[src/rtl/mark_pkg.sv]
// Shared types and defaults for the animated X/O mark renderer.
// Ring support in mark_geom/mark_anim is compiled in with MARK_ANIM_RING_EN.
package mark_pkg;

    typedef enum logic [1:0] {
        MARK_IDLE    = 2'd0,
        MARK_STROKE1 = 2'd1,
        MARK_STROKE2 = 2'd2,
        MARK_DONE    = 2'd3
    } mark_state_e;

    typedef enum logic {
        MARK_CROSS = 1'b0,
        MARK_RING  = 1'b1
    } mark_mode_e;

    localparam int MARK_X_W = 10;
    localparam int MARK_Y_W = 9;

    function automatic int mark_ceil_div(input int a, input int b);
        return (a + b - 1) / b;
    endfunction

endpackage

[src/rtl/mark_geom.sv]
// Combinational stroke hit test for one box-relative pixel offset.
// Ring (squared-distance) logic exists only when MARK_ANIM_RING_EN is defined.
module mark_geom
    import mark_pkg::*;
#(
    parameter int SIZE      = 103,
    parameter int THICKNESS = 7,
    parameter int X_W       = MARK_X_W,
    parameter int Y_W       = MARK_Y_W,
    parameter int LEN_W     = $clog2(SIZE + 1)
) (
    input  logic [X_W-1:0]   i_dx,
    input  logic [Y_W-1:0]   i_dy,
    input  logic [LEN_W-1:0] i_len1,
    input  logic [LEN_W-1:0] i_len2,
    input  mark_mode_e       i_mode,
    output logic             o_hit
);

    localparam int DW = ((X_W > Y_W) ? X_W : Y_W) + 2;

    logic        [DW-1:0] w_dx_u, w_dy_u, w_len1_u, w_len2_u;
    logic signed [DW-1:0] w_dx_s, w_dy_s, w_diag, w_anti, w_diag_abs, w_anti_abs;
    logic                 w_on_diag, w_on_anti, w_cross_hit;

    assign w_dx_u   = DW'(i_dx);
    assign w_dy_u   = DW'(i_dy);
    assign w_len1_u = DW'(i_len1);
    assign w_len2_u = DW'(i_len2);
    assign w_dx_s   = signed'(w_dx_u);
    assign w_dy_s   = signed'(w_dy_u);

    assign w_diag     = w_dx_s - w_dy_s;
    assign w_anti     = w_dx_s + w_dy_s - signed'(DW'(SIZE - 1));
    assign w_diag_abs = (w_diag < 0) ? -w_diag : w_diag;
    assign w_anti_abs = (w_anti < 0) ? -w_anti : w_anti;
    assign w_on_diag  = w_diag_abs < signed'(DW'(THICKNESS));
    assign w_on_anti  = w_anti_abs < signed'(DW'(THICKNESS));

    // Both strokes reveal left to right, so the gate is on dx for each.
    assign w_cross_hit = (w_on_diag && (w_dx_u < w_len1_u)) ||
                         (w_on_anti && (w_dx_u < w_len2_u));

`ifdef MARK_ANIM_RING_EN
    localparam int SW = 2 * X_W + 2;
    localparam int C  = (SIZE - 1) / 2;
    localparam logic [SW-1:0] R_IN  = SW'((C - THICKNESS) * (C - THICKNESS));
    localparam logic [SW-1:0] R_OUT = SW'(C * C);

    logic signed [DW-1:0] w_rx, w_ry, w_rx_abs, w_ry_abs;
    logic        [SW-1:0] w_ax, w_ay, w_d2;
    logic                 w_ring_hit;

    assign w_rx     = w_dx_s - signed'(DW'(C));
    assign w_ry     = w_dy_s - signed'(DW'(C));
    assign w_rx_abs = (w_rx < 0) ? -w_rx : w_rx;
    assign w_ry_abs = (w_ry < 0) ? -w_ry : w_ry;
    assign w_ax     = SW'(unsigned'(w_rx_abs));
    assign w_ay     = SW'(unsigned'(w_ry_abs));
    assign w_d2     = w_ax * w_ax + w_ay * w_ay;

    // Ring is wiped top-down by stroke 1's length.
    assign w_ring_hit = (w_d2 >= R_IN) && (w_d2 <= R_OUT) && (w_dy_u < w_len1_u);

    assign o_hit = (i_mode == MARK_RING) ? w_ring_hit : w_cross_hit;
`else
    assign o_hit = (i_mode == MARK_CROSS) && w_cross_hit;
`endif

endmodule

[src/rtl/mark_anim.sv]
// Animated X/O mark: frame-stepped stroke reveal plus a 2-stage pixel hit pipeline.
// Ring mode is available only when MARK_ANIM_RING_EN is defined; otherwise always a cross.
module mark_anim
    import mark_pkg::*;
#(
    parameter int SIZE              = 103,
    parameter int THICKNESS         = 7,
    parameter int FRAMES_PER_STROKE = 16,
    parameter int X_W               = MARK_X_W,
    parameter int Y_W               = MARK_Y_W
) (
    input  logic           i_clk,
    input  logic           i_rst,
    input  logic           i_frame_tick,
    input  logic           i_start,
    input  logic           i_clear,
    input  logic           i_mode,
    input  logic [X_W-1:0] i_x,
    input  logic [Y_W-1:0] i_y,
    input  logic [X_W-1:0] i_scan_x,
    input  logic [Y_W-1:0] i_scan_y,
    output logic           o_draw,
    output logic           o_busy,
    output logic           o_done
);

    localparam int STEP  = mark_ceil_div(SIZE, FRAMES_PER_STROKE);
    localparam int LEN_W = $clog2(SIZE + 1);
    localparam logic [LEN_W-1:0] LEN_MAX  = LEN_W'(SIZE);
    localparam logic [LEN_W:0]   STEP_EXT = (LEN_W + 1)'(STEP);
    localparam logic [LEN_W:0]   MAX_EXT  = (LEN_W + 1)'(SIZE);

    mark_state_e      r_state, w_state_nx;
    mark_mode_e       r_mode, w_mode_nx, w_mode_in;
    logic [LEN_W-1:0] r_len1, r_len2, w_len1_nx, w_len2_nx, w_len1_adv, w_len2_adv;
    logic [LEN_W:0]   w_sum1, w_sum2;
    logic [X_W-1:0]   r_ox, w_ox_nx;
    logic [Y_W-1:0]   r_oy, w_oy_nx;

`ifdef MARK_ANIM_RING_EN
    assign w_mode_in = mark_mode_e'(i_mode);
`else
    logic w_unused_mode;
    assign w_unused_mode = i_mode;
    assign w_mode_in     = MARK_CROSS;
`endif

    assign w_sum1     = {1'b0, r_len1} + STEP_EXT;
    assign w_sum2     = {1'b0, r_len2} + STEP_EXT;
    assign w_len1_adv = (w_sum1 >= MAX_EXT) ? LEN_MAX : w_sum1[LEN_W-1:0];
    assign w_len2_adv = (w_sum2 >= MAX_EXT) ? LEN_MAX : w_sum2[LEN_W-1:0];

    // Priority: clear > start > frame_tick.
    always_comb begin
        w_state_nx = r_state;
        w_mode_nx  = r_mode;
        w_len1_nx  = r_len1;
        w_len2_nx  = r_len2;
        w_ox_nx    = r_ox;
        w_oy_nx    = r_oy;
        if (i_clear) begin
            w_state_nx = MARK_IDLE;
            w_len1_nx  = '0;
            w_len2_nx  = '0;
        end else if (i_start) begin
            w_state_nx = MARK_STROKE1;
            w_len1_nx  = '0;
            w_len2_nx  = '0;
            w_ox_nx    = i_x;
            w_oy_nx    = i_y;
            w_mode_nx  = w_mode_in;
        end else if (i_frame_tick) begin
            case (r_state)
                MARK_STROKE1: begin
                    w_len1_nx = w_len1_adv;
                    if (w_len1_adv == LEN_MAX)
                        w_state_nx = (r_mode == MARK_RING) ? MARK_DONE : MARK_STROKE2;
                end
                MARK_STROKE2: begin
                    w_len2_nx = w_len2_adv;
                    if (w_len2_adv == LEN_MAX)
                        w_state_nx = MARK_DONE;
                end
                default: ;
            endcase
        end
    end

    always_ff @(posedge i_clk) begin
        if (i_rst) begin
            r_state <= MARK_IDLE;
            r_mode  <= MARK_CROSS;
            r_len1  <= '0;
            r_len2  <= '0;
            r_ox    <= '0;
            r_oy    <= '0;
        end else begin
            r_state <= w_state_nx;
            r_mode  <= w_mode_nx;
            r_len1  <= w_len1_nx;
            r_len2  <= w_len2_nx;
            r_ox    <= w_ox_nx;
            r_oy    <= w_oy_nx;
        end
    end

    assign o_busy = (r_state == MARK_STROKE1) || (r_state == MARK_STROKE2);
    assign o_done = (r_state == MARK_DONE);

    // Stage 1: offsets wrap, so pixels left of / above the origin fail the box test.
    logic [X_W-1:0]   w_dx, r_s1_dx;
    logic [Y_W-1:0]   w_dy, r_s1_dy;
    logic             w_inbox, r_s1_inbox;
    mark_state_e      r_s1_state;
    mark_mode_e       r_s1_mode;
    logic [LEN_W-1:0] r_s1_len1, r_s1_len2;
    logic             w_hit, r_draw;

    assign w_dx    = i_scan_x - r_ox;
    assign w_dy    = i_scan_y - r_oy;
    assign w_inbox = (32'(w_dx) < 32'(SIZE)) && (32'(w_dy) < 32'(SIZE));

    always_ff @(posedge i_clk) begin
        if (i_rst) begin
            r_s1_dx    <= '0;
            r_s1_dy    <= '0;
            r_s1_inbox <= 1'b0;
            r_s1_state <= MARK_IDLE;
            r_s1_mode  <= MARK_CROSS;
            r_s1_len1  <= '0;
            r_s1_len2  <= '0;
            r_draw     <= 1'b0;
        end else begin
            r_s1_dx    <= w_dx;
            r_s1_dy    <= w_dy;
            r_s1_inbox <= w_inbox;
            r_s1_state <= r_state;
            r_s1_mode  <= r_mode;
            r_s1_len1  <= r_len1;
            r_s1_len2  <= r_len2;
            r_draw     <= r_s1_inbox && (r_s1_state != MARK_IDLE) && w_hit;
        end
    end

    mark_geom #(
        .SIZE      (SIZE),
        .THICKNESS (THICKNESS),
        .X_W       (X_W),
        .Y_W       (Y_W),
        .LEN_W     (LEN_W)
    ) u_geom (
        .i_dx   (r_s1_dx),
        .i_dy   (r_s1_dy),
        .i_len1 (r_s1_len1),
        .i_len2 (r_s1_len2),
        .i_mode (r_s1_mode),
        .o_hit  (w_hit)
    );

    assign o_draw = r_draw;

endmodule
[config.mk]
export PLATFORM = asap7
export DESIGN_NAME = mark_anim
export DESIGN_NICKNAME = d
export VERILOG_FILES = /design/src/rtl/mark_pkg.sv /design/src/rtl/mark_geom.sv /design/src/rtl/mark_anim.sv
export SDC_FILE = /design/constraint.sdc
export NUM_CORES = 1
export LEC_CHECK = 0
export ABC_AREA = 1
export BUFFER_PORTS_ARGS = -buffer_cell BUFx2_ASAP7_75t_R
export CAP_MARGIN = 20
export CORE_AREA = 1 1 13.4 14.8
export CORNER = BC
export DETAILED_ROUTE_END_ITERATION = 8
export DIE_AREA = 0 0 14.4 15.8
export SLEW_MARGIN = 20
export SYNTH_ARGS = -nofsm -noshare
export SYNTH_HDL_FRONTEND = slang
export SYNTH_SLANG_ARGS = --single-unit
[constraint.sdc]
# times in ps, capacitances in fF
create_clock -name i_clk -period 400 [get_ports i_clk]
set_input_delay 40 -clock i_clk [delete_from_list [all_inputs] [get_ports i_clk]]
set_output_delay 40 -clock i_clk [all_outputs]
set_load 1 [all_outputs]
==> results.toml, run 1 <==
[run_status]
outcome = "finished clean"

[timing]
tns_ps = 0
period_share_pct = 87.5
slew-limit-headroom_pct = 65.2
fin_ws_ps = 50.1
finalCriticalPeriod_ps = 350
final_max_slew_viol_count = 0
rsz0062_at_grt = "no"
finalHoldViolCount = 0
timing.fmax_ghz = 2.86
setup_viol = 0
worst_pin_slew_ps = 111
fin_skew_ps = 3.12

[logic_synthesis]
async_reset_ff_share_pct = 0
avgSynthCellArea_um2 = 0.120
yosysWarnings = 1
seq_area_frac_synth_pct = 28.5
synth-seq-cells = 72
post-synth-top-area-fraction_pct = 28.5
yosys.area.top_type = "DFFHQNx1"
ys_types = 35
synthFlopType = "DFFHQNx1"
synth_cells = 615
synth_fp_nets = 671
syn-cell-area_um2 = 73.7
yosys-top-cells-area = "DFFHQNx1, NOR2x1, NAND2x1, AOI21x1, INVx1"

[routing]
ant_nets = 0
drt_wl_total_mm = 1.20
drt-m2-wl_um = 496
dr_wl_m4_um = 67
vias = 4677
wire_per_inst_um = 1.58
viasPerCell = 6.14
drc = 0
drt_iter0_drc = 48
drt_pre_antenna_iters = 3
wl_m3_um = 613

[clock_tree]
cts_num_sinks = 72
cts.clk_slew.worst_paths_ps = 17
cts_hold_buf = 0
clockBufferDepth = 2
cts_buffers = 9
cts_resized = 0
htreeDepth = 3
cts_tree = "done"
clock_latency_ps = 47
cts_setup_buffers = 0
clk_root_buffer_cell = "BUFx4"

[pwr]
peakVddDrop_v = 0.00246
powerDensity_nw_per_um2 = 12200
leakage_nw = 49.5

[layout]
drive_above_1_share_pct = 27.6
final_common_cell = "INVx1"
num_antenna_cells = 0
utilization_pct = 48.2
nFillCells = 893
fin_nets = 713
syn2layout_area_growth_pct = 9.18
regArea_um2 = 21.0
multi_input_area_um2 = 46.5
final_cell_mix = "INVx1, NOR2x1, DFFHQNx1"

[grt]
grt_max_degree = 39
grt_overflow = 0
globalRouteTotalUtil_pct = 6.80
grt_pass1_vias = 4660
grt_pass1_wl_mm = 2.04

[placed_design]
place_ws_ps = 40.4
place_hpwl_mm = 1.02
gp_congestion = 0.538
portBuffers = 45

[floorplan]
die_y_um = 15.8
core_um2 = 167
rows = 50
start_util_pct = 44.1
ios = 47
die_w_um = 14.4
dieArea_um2 = 228

[setup_path]
cp_data_required_time_ps = 438
arrival_ps = 388
cp-end-kind = "flip-flop"
worst-setup-path-type = "reg2reg"
cp-start-kind = "flip-flop"
critPathMaxFanout = 3
r2r_setup_slack_ps = 50

[flow_run]
max-cap-violations = 0

[hold_path]
hold_class = "in2reg"
==> final cells by class <==
class / count / share of cell area, %
clock buffers: 12 / 1.67
clock inverters: 4 / 0.399
inverters: 111 / 6.09
multi-input cells: 416 / 57.8
flip-flops and latches: 72 / 26.1
well taps: 100 / 3.62
repair buffers: 47 / 4.30
==> per-stage QoR <==
| stage | hold slack, ps | total power [mW] | area [µm²] | instances |
|---|---|---|---|---|
| after floorplan | 36.0 | 0.764 | 73.7 | 615 |
| after global placement | 37.2 | 0.803 | 78.8 | 746 |
| after global routing | 8.59 | 1.01 | 80.5 | 762 |
| final | 10.2 | 0.978 | 80.5 | 762 |
| after detailed placement | 38.0 | 0.808 | 78.8 | 746 |
| after CTS | 8.88 | 0.985 | 80.5 | 762 |
==> per-layer routing <==
metal	global-route usage [%]	vias up	share of wire (%)
M1	-	2007	-
M2	15.0	2499	41
M3	14.4	143	51
M4	1.86	28	5.6
M5	1.66	0	2.2
M6	0	0	0
M7	0	-	0
==> worst max-delay path, stage by stage (launching register included) <==
cell and delay, ps:
DFFHQNx1 47, NOR2x1 12, INVx1 12, OA21x2 17
OA22x2 18, FAx1 17, FAx1 21, INVx1 12
FAx1 17, INVx1 12, FAx1 16, INVx1 12
FAx1 18, XOR2x2 30, XOR2x2 20, OR4x1 27
OR4x1 27, NOR2x1 8
==> sequential cells by signal (all words and copies together), names as in the netlist <==
register and cells:
o_draw 1, r_len1 7, r_len2 7, r_ox 10, r_oy 9, r_s1_dx 10, r_s1_dy 9, r_s1_inbox 1
r_s1_len1 7, r_s1_len2 7, r_s1_state 2, r_state 2
==> power by group <==
group / switching (mW) / total, mW / internal (mW)
Combinational: 0.281 / 0.483 / 0.202
Sequential: 0.0226 / 0.312 / 0.290
Clock: 0.0974 / 0.183 / 0.0854
Total: 0.401 / 0.978 / 0.577
==> path summary, 6_finish.rpt <==
kind,from,endpoint,cells after the start
hold / removal,i_clear,r_state[0],3
hold reg to reg,r_len2[4],r_s1_len2[4],1
setup / recovery,r_oy[0],r_s1_inbox,17
setup reg to reg,r_oy[0],r_s1_inbox,17
==> cells in the mapped netlist (3+ instances only) <==
cell type / count
AND3x1: 15
OR2x2: 3
FAx1: 12
DFFHQNx1: 72
AO22x1: 5
AOI21x1: 42
INVx1: 108
AO21x1: 20
OR4x1: 4
OA22x2: 3
NAND2x1: 65
OA21x2: 13
AOI22x1: 4
NOR3x1: 7
INVx2: 3
NOR2x1: 79
XOR2x1: 4
OAI21x1: 29
OA211x2: 22
BUFx2: 13
NAND3x1: 6
XOR2x2: 29
AND2x2: 28
XNOR2x2: 12
MAJx2: 3
==> kinds of logic (layout without fill, tap and decap cells) <==
logic type / count (synthesis) / count (layout) / synth area share, %
buffers and inverters: 127 / 174 / 8.37
AO/OA/AOI/OAI: 142 / 142 / 22.0
flip-flops: 72 / 72 / 28.5
AND/OR/NAND/NOR: 214 / 214 / 27.4
adder cells (fa/ha/maj): 15 / 15 / 3.86
XOR/XNOR: 45 / 45 / 9.87
Power figures use the tool's default switching activity.
==> run 2, diff against run 1 <==
--- a/config.mk
+++ b/config.mk
@@ -12,6 +12,7 @@
 export CORNER = BC
 export DETAILED_ROUTE_END_ITERATION = 8
 export DIE_AREA = 0 0 14.4 15.8
+export RECOVER_POWER = 100
 export SLEW_MARGIN = 20
 export SYNTH_ARGS = -nofsm -noshare
 export SYNTH_HDL_FRONTEND = slang
==> results.toml, run 2 (synthesized netlist as in run 1, its figures left out) <==
[floorplan]
core_um2 = 167
start_util_pct = 44.1
rows = 50
dieArea_um2 = 228
die_w_um = 14.4
die_y_um = 15.8
ios = 47

[clock_tree]
clockBufferDepth = 2
cts_hold_buf = 0
cts_resized = 0
cts_tree = "done"
clock_latency_ps = 47
clk_root_buffer_cell = "BUFx4"
cts_setup_buffers = 0
cts.clk_slew.worst_paths_ps = 17
cts_num_sinks = 72
htreeDepth = 3
cts_buffers = 9

[timing]
worst_pin_slew_ps = 111
tns_ps = 0
period_share_pct = 87.5
rsz0062_at_grt = "no"
slew-limit-headroom_pct = 65.2
finalHoldViolCount = 0
final_max_slew_viol_count = 0
fin_skew_ps = 3.12
setup_viol = 0
finalCriticalPeriod_ps = 350
timing.fmax_ghz = 2.86

[routing]
drc = 0
drt_iter0_drc = 52
wl_m3_um = 614
wire_per_inst_um = 1.58
drt_pre_antenna_iters = 3
drt_wl_total_mm = 1.20
vias = 4670
highest_layer = "M5"
ant_nets = 0
viasPerCell = 6.13
dr_wl_m4_um = 67
drt-m2-wl_um = 496

[layout]
syn2layout_area_growth_pct = 8.98
fin_nets = 713
final_cell_mix = "INVx1, NOR2x1, DFFHQNx1"
nFillCells = 897
final_common_cell = "INVx1"
final_cell_area_um2 = 80.3
drive_above_1_share_pct = 27.5
final_cells = 762
num_antenna_cells = 0
regArea_um2 = 21.0
reg_top3 = "r_ox (10), r_s1_dx (10)"
multi_input_area_um2 = 46.4
utilization_pct = 48.1

[placed_design]
placed_cell_area_um2 = 78.8
portBuffers = 45
gp_congestion = 0.538
place_hpwl_mm = 1.02
place_inst = 746

[setup_path]
critPathMaxFanout = 3
arrival_ps = 388
cp-end-kind = "flip-flop"
worst-setup-path-type = "reg2reg"
cp-start-kind = "flip-flop"
cp_data_required_time_ps = 438
path_cells = "NOR2x1 -> INVx1 -> OA21x2 -> OA22x2 -> FAx1 -> FAx1 -> INVx1 -> FAx1 -> INVx1 -> FAx1 -> INVx1 -> FAx1 -> XOR2x2 -> XOR2x2 -> OR4x1 -> OR4x1 -> NOR2x1"
cp_common_cell = "FAx1"
slowest_stage = "DFFHQNx1"
slowest_delay_ps = 47

[pwr]
powerDensity_nw_per_um2 = 12200
internal_power_mw = 0.576
switching_share_pct = 40.9
p_total_mw = 0.976
clkPwrFrac_pct = 18.7
p_comb_share_pct = 49.3
leakage_nw = 49.4
p_seq_share_pct = 32.0
p_sw_mw = 0.399
peakVddDrop_v = 0.00245

[grt]
grt_pass1_vias = 4660
grt_max_degree = 39
grt_pass1_wl_mm = 2.04
grt_overflow = 0
globalRouteTotalUtil_pct = 6.80

[run_status]
outcome = "finished clean"

[flow_run]
max-cap-violations = 0

[hold_path]
hold_class = "in2reg"
==> run 2: changes by cell type in the layout (fill, tap and decap cells not counted) <==
cell / previous run / this run
BUFx2: 46 / 47
BUFx3: 2 / 1
NAND3x1: 6 / 7
NAND3x2: 1 / 0
==> run 2: through the flow <==
stage	setup WS (ps)	hold slack (ps)
after floorplan	55.2	36.0
after global placement	39.8	37.2
after detailed placement	40.4	38.0
after CTS	48.6	8.88
after global routing	37.7	8.59
final	50.1	10.2
==> run 2: layout make-up <==
type                       count  share of cell area [%]
multi-input combinational    416                    57.8
timing repair buffer          47                    4.28
clock inverter                 4                   0.399
inverter                     111                    6.10
clock buffer                  12                    1.67
tap                          100                    3.63
sequential                    72                    26.1
==> run 2: final timing paths <==
check,startpoint,to,slack (ps),cells past startpoint
hold reg to reg,r_len2[4],r_s1_len2[4],38,1
setup reg to reg,r_oy[0],r_s1_inbox,50,17
hold / removal,i_clear,r_state[0],10,3
setup / recovery,r_oy[0],r_s1_inbox,50,17
==> run 2: worst max-delay path: cells and delay by family, from the launching register on <==
| kind | cells | cell delay, ps |
|---|---|---|
| AOI/OAI and AO/OA | 2 | 35 |
| xor gates and xnor gates | 2 | 49 |
| adders and majority gates | 5 | 89 |
| buffers and inverters | 4 | 48 |
| DFF | 1 | 47 |
| and+or+nand+nor | 4 | 73 |
==> run 2: layer usage <==
metal	track usage [%]	up-vias
M5	1.66	0
M1	-	2008
M6	0	0
M7	0	-
M4	1.86	28
M3	14.4	142
M2	15.0	2492
==> run 2: power groups by stage <==
stage / clock [mW] / combinational, mW / sequential (mW)
2_1_floorplan: 0 / 0.449 / 0.315
3_3_place_gp: 0 / 0.481 / 0.322
3_5_place_dp: 0 / 0.485 / 0.322
4_1_cts: 0.186 / 0.486 / 0.313
5_1_grt: 0.194 / 0.505 / 0.314
6_report: 0.183 / 0.481 / 0.312
==> run 3, diff against run 2 <==
--- a/config.mk
+++ b/config.mk
@@ -8,10 +8,12 @@
 export ABC_AREA = 1
 export BUFFER_PORTS_ARGS = -buffer_cell BUFx2_ASAP7_75t_R
 export CAP_MARGIN = 20
-export CORE_AREA = 1 1 13.4 14.8
+export CORE_AREA = 1 1 11.7 13
 export CORNER = BC
+export CTS_CLUSTER_DIAMETER = 15
 export DETAILED_ROUTE_END_ITERATION = 8
-export DIE_AREA = 0 0 14.4 15.8
+export DIE_AREA = 0 0 12.7 14
+export PLACE_DENSITY = 0.8
 export RECOVER_POWER = 100
 export SLEW_MARGIN = 20
 export SYNTH_ARGS = -nofsm -noshare
==> results.toml, run 3 (synthesized netlist as in run 1, its figures left out) <==
[run_status]
outcome = "finished clean"

[routing]
wire_per_inst_um = 1.50
drt_pre_antenna_iters = 3
wl_m3_um = 606
dr_wl_m4_um = 83
viasPerCell = 6.24
drc = 0
ant_nets = 0
vias = 4677
drt-m2-wl_um = 413
drt_wl_total_mm = 1.13
drt_iter0_drc = 77

[hold_path]
hold_class = "in2reg"
min-delay-start = "i_clear"
hold_depth = 3
holdPathEnd = "r_state[0]"

[floorplan]
ios = 47
die_w_um = 12.7
die_y_um = 14
core_um2 = 126
rows = 44
dieArea_um2 = 178
start_util_pct = 58.3

[grt]
globalRouteTotalUtil_pct = 8.22
grt_pass1_wl_mm = 1.97
grt_max_degree = 33
grt_overflow = 0
grt_pass1_vias = 4719

[clock_tree]
htreeDepth = 3
cts.clk_slew.worst_paths_ps = 19
cts_hold_buf = 0
clk_root_buffer_cell = "BUFx4"
cts_num_sinks = 72
cts_setup_buffers = 0
cts_buffers = 9
cts_resized = 0
clockBufferDepth = 2
cts_tree = "done"
clock_latency_ps = 47

[layout]
final_cell_area_um2 = 80.3
drive_above_1_share_pct = 27.5
syn2layout_area_growth_pct = 8.94
fin_nets = 713
final_cell_mix = "INVx1, NOR2x1, DFFHQNx1"
reg_top3 = "r_ox (10), r_s1_dx (10)"
final_cells = 750
num_antenna_cells = 0
final_common_cell = "INVx1"

[placed_design]
place_hpwl_um = 968
place_inst = 734
placed_cell_area_um2 = 78.4
gp_congestion = 0.550
portBuffers = 45

[pwr]
leakage_nw = 49.7
p_sw_mw = 0.399
internal_power_mw = 0.598
peakVddDrop_v = 0.00558
clkPwrFrac_pct = 20.4
p_comb_share_pct = 48.3
powerDensity_nw_per_um2 = 12400
p_seq_share_pct = 31.3
switching_share_pct = 40.0

[timing]
rsz0062_at_grt = "no"
worst_pin_slew_ps = 106
finalCriticalPeriod_ps = 351
period_share_pct = 87.8
setup_viol = 0
slew-limit-headroom_pct = 67.0
final_max_slew_viol_count = 0
timing.fmax_ghz = 2.85
fin_skew_ps = 3.37
finalHoldViolCount = 0
tns_ps = 0

[setup_path]
r2r_start = "r_oy[0]"
worst-setup-path-type = "reg2reg"
reg2regPathDepth = 17
r2r_setup_slack_ps = 49
cp_data_required_time_ps = 438
cp-start-kind = "flip-flop"
critPathMaxFanout = 3
reg2reg_to = "r_s1_inbox"
arrival_ps = 389
cp-end-kind = "flip-flop"

[flow_run]
max-cap-violations = 0
run 3: changes by cell type in the layout (fill, tap and decap cells not counted), sizes merged:
| cell | change |
|---|---|
| BUF | +1 |
| INV | -1 |
run 3: how the worst max path moves through the flow:
stage,from,slack (ps),cells past startpoint,to
6_report,r_oy[0],49,17,r_s1_inbox
5_1_grt,r_oy[0],33,17,r_s1_inbox
4_1_cts,r_oy[0],46,17,r_s1_inbox
3_5_place_dp,i_scan_y[0],39,18,r_s1_inbox
3_3_place_gp,i_scan_y[0],41,18,r_s1_inbox
2_1_floorplan,r_oy[0],55,17,r_s1_inbox
run 3: layout make-up:
type / instances / area (µm²)
multi-input combinational: 416 / 46.5
fill: 653 / 46.1
sequential: 72 / 21.0
inverter: 111 / 4.90
timing repair buffer: 47 / 3.44
tap: 88 / 2.57
clock buffer: 13 / 1.66
clock inverter: 3 / 0.248
run 3: layer usage:
layer | vias to the layer above | share of wire [%] | track usage (%)
M7 | - | 0 | 0
M2 | 2482 | 37 | 16.8
M3 | 163 | 54 | 18.3
M5 | 0 | 2.0 | 2.03
M1 | 2004 | - | -
M6 | 0 | 0 | 0
M4 | 28 | 7.4 | 2.46
run 3: power by group through the flow:
stage	logic (mW)	registers, mW	clock network, mW
2_1_floorplan	0.449	0.315	0
3_3_place_gp	0.476	0.322	0
3_5_place_dp	0.484	0.322	0
4_1_cts	0.484	0.313	0.204
5_1_grt	0.504	0.314	0.212
6_report	0.481	0.312	0.203
run 3: critical path, cell delays in order (launching register included):
cell      delay (ps)
DFFHQNx1          48
NOR2x1            12
INVx1             12
OA21x2            17
OA22x2            18
FAx1              17
FAx1              20
INVx1             12
FAx1              17
INVx1             12
FAx1              16
INVx1             12
FAx1              19
XOR2x2            30
XOR2x2            20
OR4x1             26
OR4x1             27
NOR2x1             8
run 3: through the flow:
stage,total power [mW],hold slack (ps),util (%),worst slack [ps]
after floorplan,0.764,36.0,-,55.2
after global placement,0.798,36.9,62.1,41.3
after detailed placement,0.806,37.5,62.1,39.3
after CTS,1.00,8.94,63.6,46.4
after global routing,1.03,8.16,63.5,33.5
final,0.997,9.03,63.5,48.9
